<file path="src/rtl/pipeline_pkg.sv">
`default_nettype none
// ============================================================================
// Module      : pipeline_pkg
// Description : Shared types and constants for the 5-stage pipeline control
//               logic. It holds the hazard FSM state encoding, the
//               forwarding-select codes, and a small helper that decides
//               whether a write-back register feeds a source operand.
// Revision    : 1.0  initial release
// ============================================================================
package pipeline_pkg;

    // Hazard controller state.
    typedef enum logic [1:0] {
        RUN      = 2'd0,
        MEM_WAIT = 2'd1,
        FLUSH    = 2'd2
    } state_e;

    // ALU operand source selects.
    localparam logic [1:0] FWD_RF    = 2'b00;
    localparam logic [1:0] FWD_EXMEM = 2'b10;
    localparam logic [1:0] FWD_MEMWB = 2'b01;

    // A producer forwards to a consumer only when it really writes a
    // register, that register is not r0, and the register numbers match.
    function automatic logic fwd_hit(input logic       wr_en,
                                     input logic [4:0] wr_reg,
                                     input logic [4:0] src_reg);
        return wr_en && (wr_reg != 5'd0) && (wr_reg == src_reg);
    endfunction

endpackage : pipeline_pkg
`default_nettype wire

</file>
<file path="src/rtl/forwarding_unit.sv">
`default_nettype none
// ============================================================================
// Module      : forwarding_unit
// Description : Combinational EX-stage operand forwarding selects. For each
//               ALU operand it picks the EX/MEM result, the MEM/WB result, or
//               the register file, with EX/MEM taking precedence because it
//               holds the younger value.
// Ports       : i_id_ex_rs, i_id_ex_rt          source registers in ID/EX
//               i_ex_mem_reg_write, i_ex_mem_wb_reg  EX/MEM producer
//               i_mem_wb_reg_write, i_mem_wb_wb_reg  MEM/WB producer
//               o_fwd_a, o_fwd_b                operand selects
// Revision    : 1.0  initial release
// ============================================================================
module forwarding_unit
    import pipeline_pkg::*;
(
    input  logic [4:0] i_id_ex_rs,
    input  logic [4:0] i_id_ex_rt,
    input  logic       i_ex_mem_reg_write,
    input  logic [4:0] i_ex_mem_wb_reg,
    input  logic       i_mem_wb_reg_write,
    input  logic [4:0] i_mem_wb_wb_reg,
    output logic [1:0] o_fwd_a,
    output logic [1:0] o_fwd_b
);

    always_comb begin
        o_fwd_a = FWD_RF;
        if (fwd_hit(i_ex_mem_reg_write, i_ex_mem_wb_reg, i_id_ex_rs)) begin
            o_fwd_a = FWD_EXMEM;
        end else if (fwd_hit(i_mem_wb_reg_write, i_mem_wb_wb_reg, i_id_ex_rs)) begin
            o_fwd_a = FWD_MEMWB;
        end
    end

    always_comb begin
        o_fwd_b = FWD_RF;
        if (fwd_hit(i_ex_mem_reg_write, i_ex_mem_wb_reg, i_id_ex_rt)) begin
            o_fwd_b = FWD_EXMEM;
        end else if (fwd_hit(i_mem_wb_reg_write, i_mem_wb_wb_reg, i_id_ex_rt)) begin
            o_fwd_b = FWD_MEMWB;
        end
    end

endmodule : forwarding_unit
`default_nettype wire

</file>
<file path="src/rtl/pipeline_hazard_ctrl.sv">
`default_nettype none
// ============================================================================
// Module      : pipeline_hazard_ctrl
// Description : Pipeline control for the 5-stage core. Generates the PC and
//               stage-register write enables and bubble (flush) controls for
//               load-use stalls, taken branch/jump redirects resolved in MEM,
//               and multi-cycle data-memory waits. Also supplies the EX
//               forwarding selects, saturating stall/flush event counters and
//               a sticky memory-wait timeout flag.
// Ports       : clk, reset (async, active-low)
//               if_id_*  / id_ex_*      consumer-side register numbers
//               ex_mem_* / mem_wb_*     producer / control info downstream
//               mem_ready               data memory completes this cycle
//               *_WriteEn, *_flush      stage register controls
//               fwdA, fwdB              ALU operand selects
//               stall_cnt, flush_cnt    saturating event counters
//               mem_timeout             sticky wait-timeout flag
// Revision    : 1.0  initial release
// ============================================================================
module pipeline_hazard_ctrl
    import pipeline_pkg::*;
#(
    parameter int CNT_W       = 16,
    parameter int MEM_TIMEOUT = 64
) (
    input  logic             clk,
    input  logic             reset,
    input  logic [4:0]       if_id_rs,
    input  logic [4:0]       if_id_rt,
    input  logic             if_id_uses_rt,
    input  logic [4:0]       id_ex_rs,
    input  logic [4:0]       id_ex_rt,
    input  logic             id_ex_MemRead,
    input  logic             ex_mem_Branch,
    input  logic             ex_mem_Jump,
    input  logic             ex_mem_Zero,
    input  logic             ex_mem_MemRead,
    input  logic             ex_mem_MemWrite,
    input  logic             ex_mem_RegWrite,
    input  logic [4:0]       ex_mem_WriteBackReg,
    input  logic             mem_wb_RegWrite,
    input  logic [4:0]       mem_wb_WriteBackReg,
    input  logic             mem_ready,
    output logic             pc_WriteEn,
    output logic             if_id_WriteEn,
    output logic             id_ex_WriteEn,
    output logic             ex_mem_WriteEn,
    output logic             mem_wb_WriteEn,
    output logic             if_id_flush,
    output logic             id_ex_flush,
    output logic             ex_mem_flush,
    output logic             mem_wb_flush,
    output logic [1:0]       fwdA,
    output logic [1:0]       fwdB,
    output logic [CNT_W-1:0] stall_cnt,
    output logic [CNT_W-1:0] flush_cnt,
    output logic             mem_timeout
);

    // Wait counter saturates at MEM_TIMEOUT, so it only needs to hold that.
    localparam int                WAIT_W   = $clog2(MEM_TIMEOUT + 1);
    localparam logic [WAIT_W-1:0] WAIT_MAX = WAIT_W'(MEM_TIMEOUT);

    // ------------------------------------------------------------------
    // Registered state
    // ------------------------------------------------------------------
    state_e             r_state_q;
    logic [WAIT_W-1:0]  r_wait_q;
    logic               r_timeout_q;
    logic [CNT_W-1:0]   r_stall_cnt_q;
    logic [CNT_W-1:0]   r_flush_cnt_q;

    state_e             w_state_d;
    logic [WAIT_W-1:0]  w_wait_d;
    logic               w_timeout_d;
    logic [CNT_W-1:0]   w_stall_cnt_d;
    logic [CNT_W-1:0]   w_flush_cnt_d;

    // ------------------------------------------------------------------
    // Hazard terms
    // ------------------------------------------------------------------
    logic w_mem_busy;
    logic w_redirect;
    logic w_load_use;

    assign w_mem_busy = (ex_mem_MemRead | ex_mem_MemWrite) & ~mem_ready;
    assign w_redirect = ex_mem_Jump | (ex_mem_Branch & ex_mem_Zero);
    assign w_load_use = id_ex_MemRead && (id_ex_rt != 5'd0) &&
                        ((id_ex_rt == if_id_rs) ||
                         (if_id_uses_rt && (id_ex_rt == if_id_rt)));

    // Raw (pre-reset-gating) controls
    logic       w_pc_we;
    logic       w_if_id_we;
    logic       w_id_ex_we;
    logic       w_ex_mem_we;
    logic       w_mem_wb_we;
    logic       w_if_id_fl;
    logic       w_id_ex_fl;
    logic       w_ex_mem_fl;
    logic       w_mem_wb_fl;
    logic       w_stall_inc;
    logic       w_flush_inc;
    logic [1:0] w_fwd_a;
    logic [1:0] w_fwd_b;

    // ------------------------------------------------------------------
    // Next-state and control decode
    // ------------------------------------------------------------------
    always_comb begin
        w_state_d   = RUN;
        w_wait_d    = '0;
        w_timeout_d = r_timeout_q;
        w_pc_we     = 1'b1;
        w_if_id_we  = 1'b1;
        w_id_ex_we  = 1'b1;
        w_ex_mem_we = 1'b1;
        w_mem_wb_we = 1'b1;
        w_if_id_fl  = 1'b0;
        w_id_ex_fl  = 1'b0;
        w_ex_mem_fl = 1'b0;
        w_mem_wb_fl = 1'b0;
        w_stall_inc = 1'b0;
        w_flush_inc = 1'b0;

        if (w_mem_busy) begin
            // Freeze everything up to EX/MEM and bubble into WB while the
            // memory access is outstanding.
            w_pc_we     = 1'b0;
            w_if_id_we  = 1'b0;
            w_id_ex_we  = 1'b0;
            w_ex_mem_we = 1'b0;
            w_mem_wb_we = 1'b0;
            w_mem_wb_fl = 1'b1;
            w_stall_inc = 1'b1;
            w_state_d   = MEM_WAIT;
            w_wait_d    = (r_wait_q == WAIT_MAX) ? r_wait_q : r_wait_q + WAIT_W'(1);
            if (w_wait_d >= WAIT_MAX) begin
                w_timeout_d = 1'b1;
            end
        end else if (w_redirect && (r_state_q != FLUSH)) begin
            // The three younger stages hold wrong-path instructions. The
            // cycle after a redirect those stages are already bubbles, so a
            // hazard seen then comes from garbage and is ignored.
            w_if_id_we  = 1'b0;
            w_id_ex_we  = 1'b0;
            w_ex_mem_we = 1'b0;
            w_if_id_fl  = 1'b1;
            w_id_ex_fl  = 1'b1;
            w_ex_mem_fl = 1'b1;
            w_flush_inc = 1'b1;
            w_state_d   = FLUSH;
        end else if (w_load_use && (r_state_q != FLUSH)) begin
            // Hold PC and IF/ID one cycle; a bubble enters ID/EX, which
            // removes the load from ID/EX and clears the condition.
            w_pc_we     = 1'b0;
            w_if_id_we  = 1'b0;
            w_id_ex_we  = 1'b0;
            w_id_ex_fl  = 1'b1;
            w_stall_inc = 1'b1;
        end
    end

    always_comb begin
        w_stall_cnt_d = r_stall_cnt_q;
        w_flush_cnt_d = r_flush_cnt_q;
        if (w_stall_inc && (r_stall_cnt_q != '1)) begin
            w_stall_cnt_d = r_stall_cnt_q + CNT_W'(1);
        end
        if (w_flush_inc && (r_flush_cnt_q != '1)) begin
            w_flush_cnt_d = r_flush_cnt_q + CNT_W'(1);
        end
    end

    always_ff @(posedge clk or negedge reset) begin
        if (!reset) begin
            r_state_q     <= RUN;
            r_wait_q      <= '0;
            r_timeout_q   <= 1'b0;
            r_stall_cnt_q <= '0;
            r_flush_cnt_q <= '0;
        end else begin
            r_state_q     <= w_state_d;
            r_wait_q      <= w_wait_d;
            r_timeout_q   <= w_timeout_d;
            r_stall_cnt_q <= w_stall_cnt_d;
            r_flush_cnt_q <= w_flush_cnt_d;
        end
    end

    // ------------------------------------------------------------------
    // Forwarding
    // ------------------------------------------------------------------
    forwarding_unit u_forwarding_unit (
        .i_id_ex_rs         (id_ex_rs),
        .i_id_ex_rt         (id_ex_rt),
        .i_ex_mem_reg_write (ex_mem_RegWrite),
        .i_ex_mem_wb_reg    (ex_mem_WriteBackReg),
        .i_mem_wb_reg_write (mem_wb_RegWrite),
        .i_mem_wb_wb_reg    (mem_wb_WriteBackReg),
        .o_fwd_a            (w_fwd_a),
        .o_fwd_b            (w_fwd_b)
    );

    // ------------------------------------------------------------------
    // Outputs. While reset is low every stage is held cleared and nothing
    // is written, independent of the clock.
    // ------------------------------------------------------------------
    assign pc_WriteEn     = reset & w_pc_we;
    assign if_id_WriteEn  = reset & w_if_id_we;
    assign id_ex_WriteEn  = reset & w_id_ex_we;
    assign ex_mem_WriteEn = reset & w_ex_mem_we;
    assign mem_wb_WriteEn = reset & w_mem_wb_we;
    assign if_id_flush    = ~reset | w_if_id_fl;
    assign id_ex_flush    = ~reset | w_id_ex_fl;
    assign ex_mem_flush   = ~reset | w_ex_mem_fl;
    assign mem_wb_flush   = ~reset | w_mem_wb_fl;
    assign fwdA           = reset ? w_fwd_a : FWD_RF;
    assign fwdB           = reset ? w_fwd_b : FWD_RF;
    assign stall_cnt      = r_stall_cnt_q;
    assign flush_cnt      = r_flush_cnt_q;
    assign mem_timeout    = r_timeout_q;

endmodule : pipeline_hazard_ctrl
`default_nettype wire

</file>
<file path="config.mk">
export PLATFORM = asap7
export DESIGN_NAME = pipeline_hazard_ctrl
export DESIGN_NICKNAME = d
export VERILOG_FILES = /design/src/rtl/pipeline_pkg.sv /design/src/rtl/forwarding_unit.sv /design/src/rtl/pipeline_hazard_ctrl.sv
export SDC_FILE = /design/constraint.sdc
export NUM_CORES = 1
export LEC_CHECK = 0
export ABC_CLOCK_PERIOD_IN_PS = 310
export BUFFER_PORTS_ARGS = -buffer_cell BUFx2_ASAP7_75t_R
export CORE_UTILIZATION = 50
export CORNER = BC
export DETAILED_ROUTE_END_ITERATION = 8
export HOLD_SLACK_MARGIN = 6.0
export PLACE_DENSITY = 0.89
export SLEW_MARGIN = 30
export SYNTH_ARGS = -nofsm -noshare
export SYNTH_HDL_FRONTEND = slang
export SYNTH_HIERARCHICAL = 1
export SYNTH_MINIMUM_KEEP_SIZE = 0
export SYNTH_SLANG_ARGS = --single-unit
</file>
<file path="constraint.sdc">
# times in ps, capacitances in fF
create_clock -name clk -period 310 [get_ports clk]
set_clock_uncertainty 5 [all_clocks]
set_input_delay 62 -clock clk [delete_from_list [all_inputs] [get_ports clk]]
set_output_delay 62 -clock clk [all_outputs]
set_load 5 [all_outputs]
</file>
==> metrics.txt <==
run status completed; worst endpoint required time 335 ps; Reg-to-Reg End stall_cnt[2]$_DFFE_PN0P_; hold slack 35.0 ps; number of setup buffers added after CTS 0; RSZ-0062 raised after global routing false; period utilization 0.924; core area 72.3 sq um; Slew @ Worst Pin 91.4 ps; hold depth 1; Switch Pwr 261 uW; Power Density 13700 mW/mm^2; antenna viol nets, final 0; crit path max fanout 15; critical path startpoint stall_cnt[2]$_DFFE_PN0P_; register-to-register setup slack 24 ps; wire length of the first global-routing pass 1200 microns; Routed WL per cell 1.65 microns; commonest cells after routing, fill and taps aside 93 x BUFx2, 46 x INVx1, 42 x DFFASRHQNx1, 42 x TIEHIx1, 29 x XNOR2x2; Achievable Freq 3490 MHz; Yosys warnings 33; clock share of power 0.187; Fin. Hold Viols 0; DR iter-0 viols 78; worst reg2reg startpoint stall_cnt[2]$_DFFE_PN0P_; Mean Syn Cell Area 0.151 sq um; clock root cell BUFx2; Worst Path Arrival 311 ps; static leakage 0.0271 uW; Final Setup Violations 0; maximum vdd drop 3.66 mV; Synth Register Bits 42; Synth Cell Area 37.8 sq um; Syn Inst Count 251; DRT Pass-1 Iters 3; Clock Path Buffers 2; drc violations 0; Seq pwr share 0.358; setup TNS 0 ps; Logic pwr share 0.455; HP Class flop to flop; Max Cap Viol 0; total routed wirelength 746 microns; Die Width 10.7 microns; Synth cell types 30; Final Max Slew Viols 0; post-DP HPWL 638 microns; Vias/cell 6.14; ant diodes 0; CTS tree built; H-tree depth 2; total clock sinks 42; clock slew at reported path FFs 27 ps; pin count of the biggest net entering global routing 43; Post-CTS Resized 0; internal power 410 uW; final worst path period need 286 ps; min-delay src flush_cnt[15]$_DFFE_PN0P_; grt total ovfl 0; initial core utilization 0.523; area of the die 114 sq um; post-synthesis sequential area ratio 0.421; Via Count 2777; r2r worst-path depth 7; Max-slew headroom 0.714; crit path capture stall_cnt[2]$_DFFE_PN0P_; post-route core utilization 0.675; port bufs 87; Worst-Skew Late Latency 39 ps; CTS Buf Count 5; Setup crit start kind flop; vias in the first global route 2674; # IOs 88; Die Ht 10.7 microns; Nets 431; Area Growth Syn to Fin 29.2%; commonest non-fill, non-tap cell in the layout BUFx2; Core Rows 31; routability cong. 0.528; CP Class flop to flop; CTS Hold Bufs 0; layout cell share with drive strength beyond 1 0.464; switching share of power 0.389; CP Capture Type flop; overall power 671 uW; aggregate global-route resource usage 0.0817
## state kept, by name, summed over array words and instances (netlist names)
| signal | count |
|---|---|
| r_wait_q | 7 |
| mem_timeout | 1 |
| flush_cnt | 16 |
| r_state_q | 2 |
| stall_cnt | 16 |
## routing by layer
metal,track usage,vias to the layer above,wire length (microns),part of all wire
M7,0,-,0,0
M6,0,0,0,0
M5,0.0435,0,75,0.10
M4,0.0332,69,86,0.12
M3,0.156,218,340,0.46
M2,0.171,1452,243,0.33
M1,-,1038,-,-
## worst min path at each step
stage                                end  slack, ps
2_1_floorplan  flush_cnt[15]$_DFFE_PN0P_         33
6_report       flush_cnt[15]$_DFFE_PN0P_         35
4_1_cts        flush_cnt[15]$_DFFE_PN0P_         35
5_1_grt        flush_cnt[15]$_DFFE_PN0P_         37
3_5_place_dp   flush_cnt[15]$_DFFE_PN0P_         35
3_3_place_gp   flush_cnt[15]$_DFFE_PN0P_         34
## power by group through the flow
stage                     clock [uW]  combinational [uW]  sequential, uW
after global routing             132                 317             243
final                            125                 306             240
after detailed placement           0                 307             245
after floorplan                    0                 209             250
after global placement             0                 303             244
after CTS                        126                 307             240
## per-stage QoR
step / cells / setup WS (ps) / area (sq um)
finish: 452 / 23.6 / 48.8
global route: 452 / 18.2 / 48.8
CTS: 452 / 25.8 / 48.8
detailed placement: 444 / 28.4 / 48.0
global placement: 444 / 31.6 / 48.0
floorplan: 292 / 34.6 / 39.6
## layout make-up
type	instances	area, sq um
Clock buffer	8	0.846
Tie cell	42	1.84
Timing Repair Buffer	94	6.95
Sequential cell	42	15.9
Tap cell	62	1.81
Inverter	46	2.01
Multi-Input combinational cell	158	19.5
Fill cell	366	23.5
## synth_stat cells, drive strengths merged
cell type,count,area [sq um]
AOI21,1,0.117
AND5,2,0.233
XNOR2,39,6.40
NOR3,2,0.583
OA21,2,0.204
OA211,2,0.233
AND3,6,0.642
XOR2,12,1.92
DFFASRHQN,42,15.9
OR3,18,1.59
OR5,10,1.17
OA222,1,0.175
AND4,4,0.423
OR2,6,0.525
TIEHI,1,0.0437
AND2,16,1.40
OAI21,11,1.28
AOI22,1,0.146
NOR2,3,0.262
NAND2,9,0.787
AO21,3,0.262
OR4,10,1.11
INV,46,2.01
BUF,4,0.365
## worst max-delay path: stages (launching register included)
cell         delay [ps]
DFFASRHQNx1          52
OR5x1                37
OR4x2                39
OR3x2                32
OR5x1                37
OAI21x1              24
OR3x1                25
XNOR2x2              22
## logic make-up (layout without fill, tap and decap cells)
logic type,after synthesis,in the layout,share of synthesized area
AOI/OAI and AO/OA,21,21,0.0640
xor gates and xnor gates,51,51,0.220
buffers and inverters,50,148,0.0629
DFF,42,42,0.421
other,1,42,0.00116
and+or+nand+nor,86,86,0.231
Note: power is estimated with default switching activity, not from simulation.
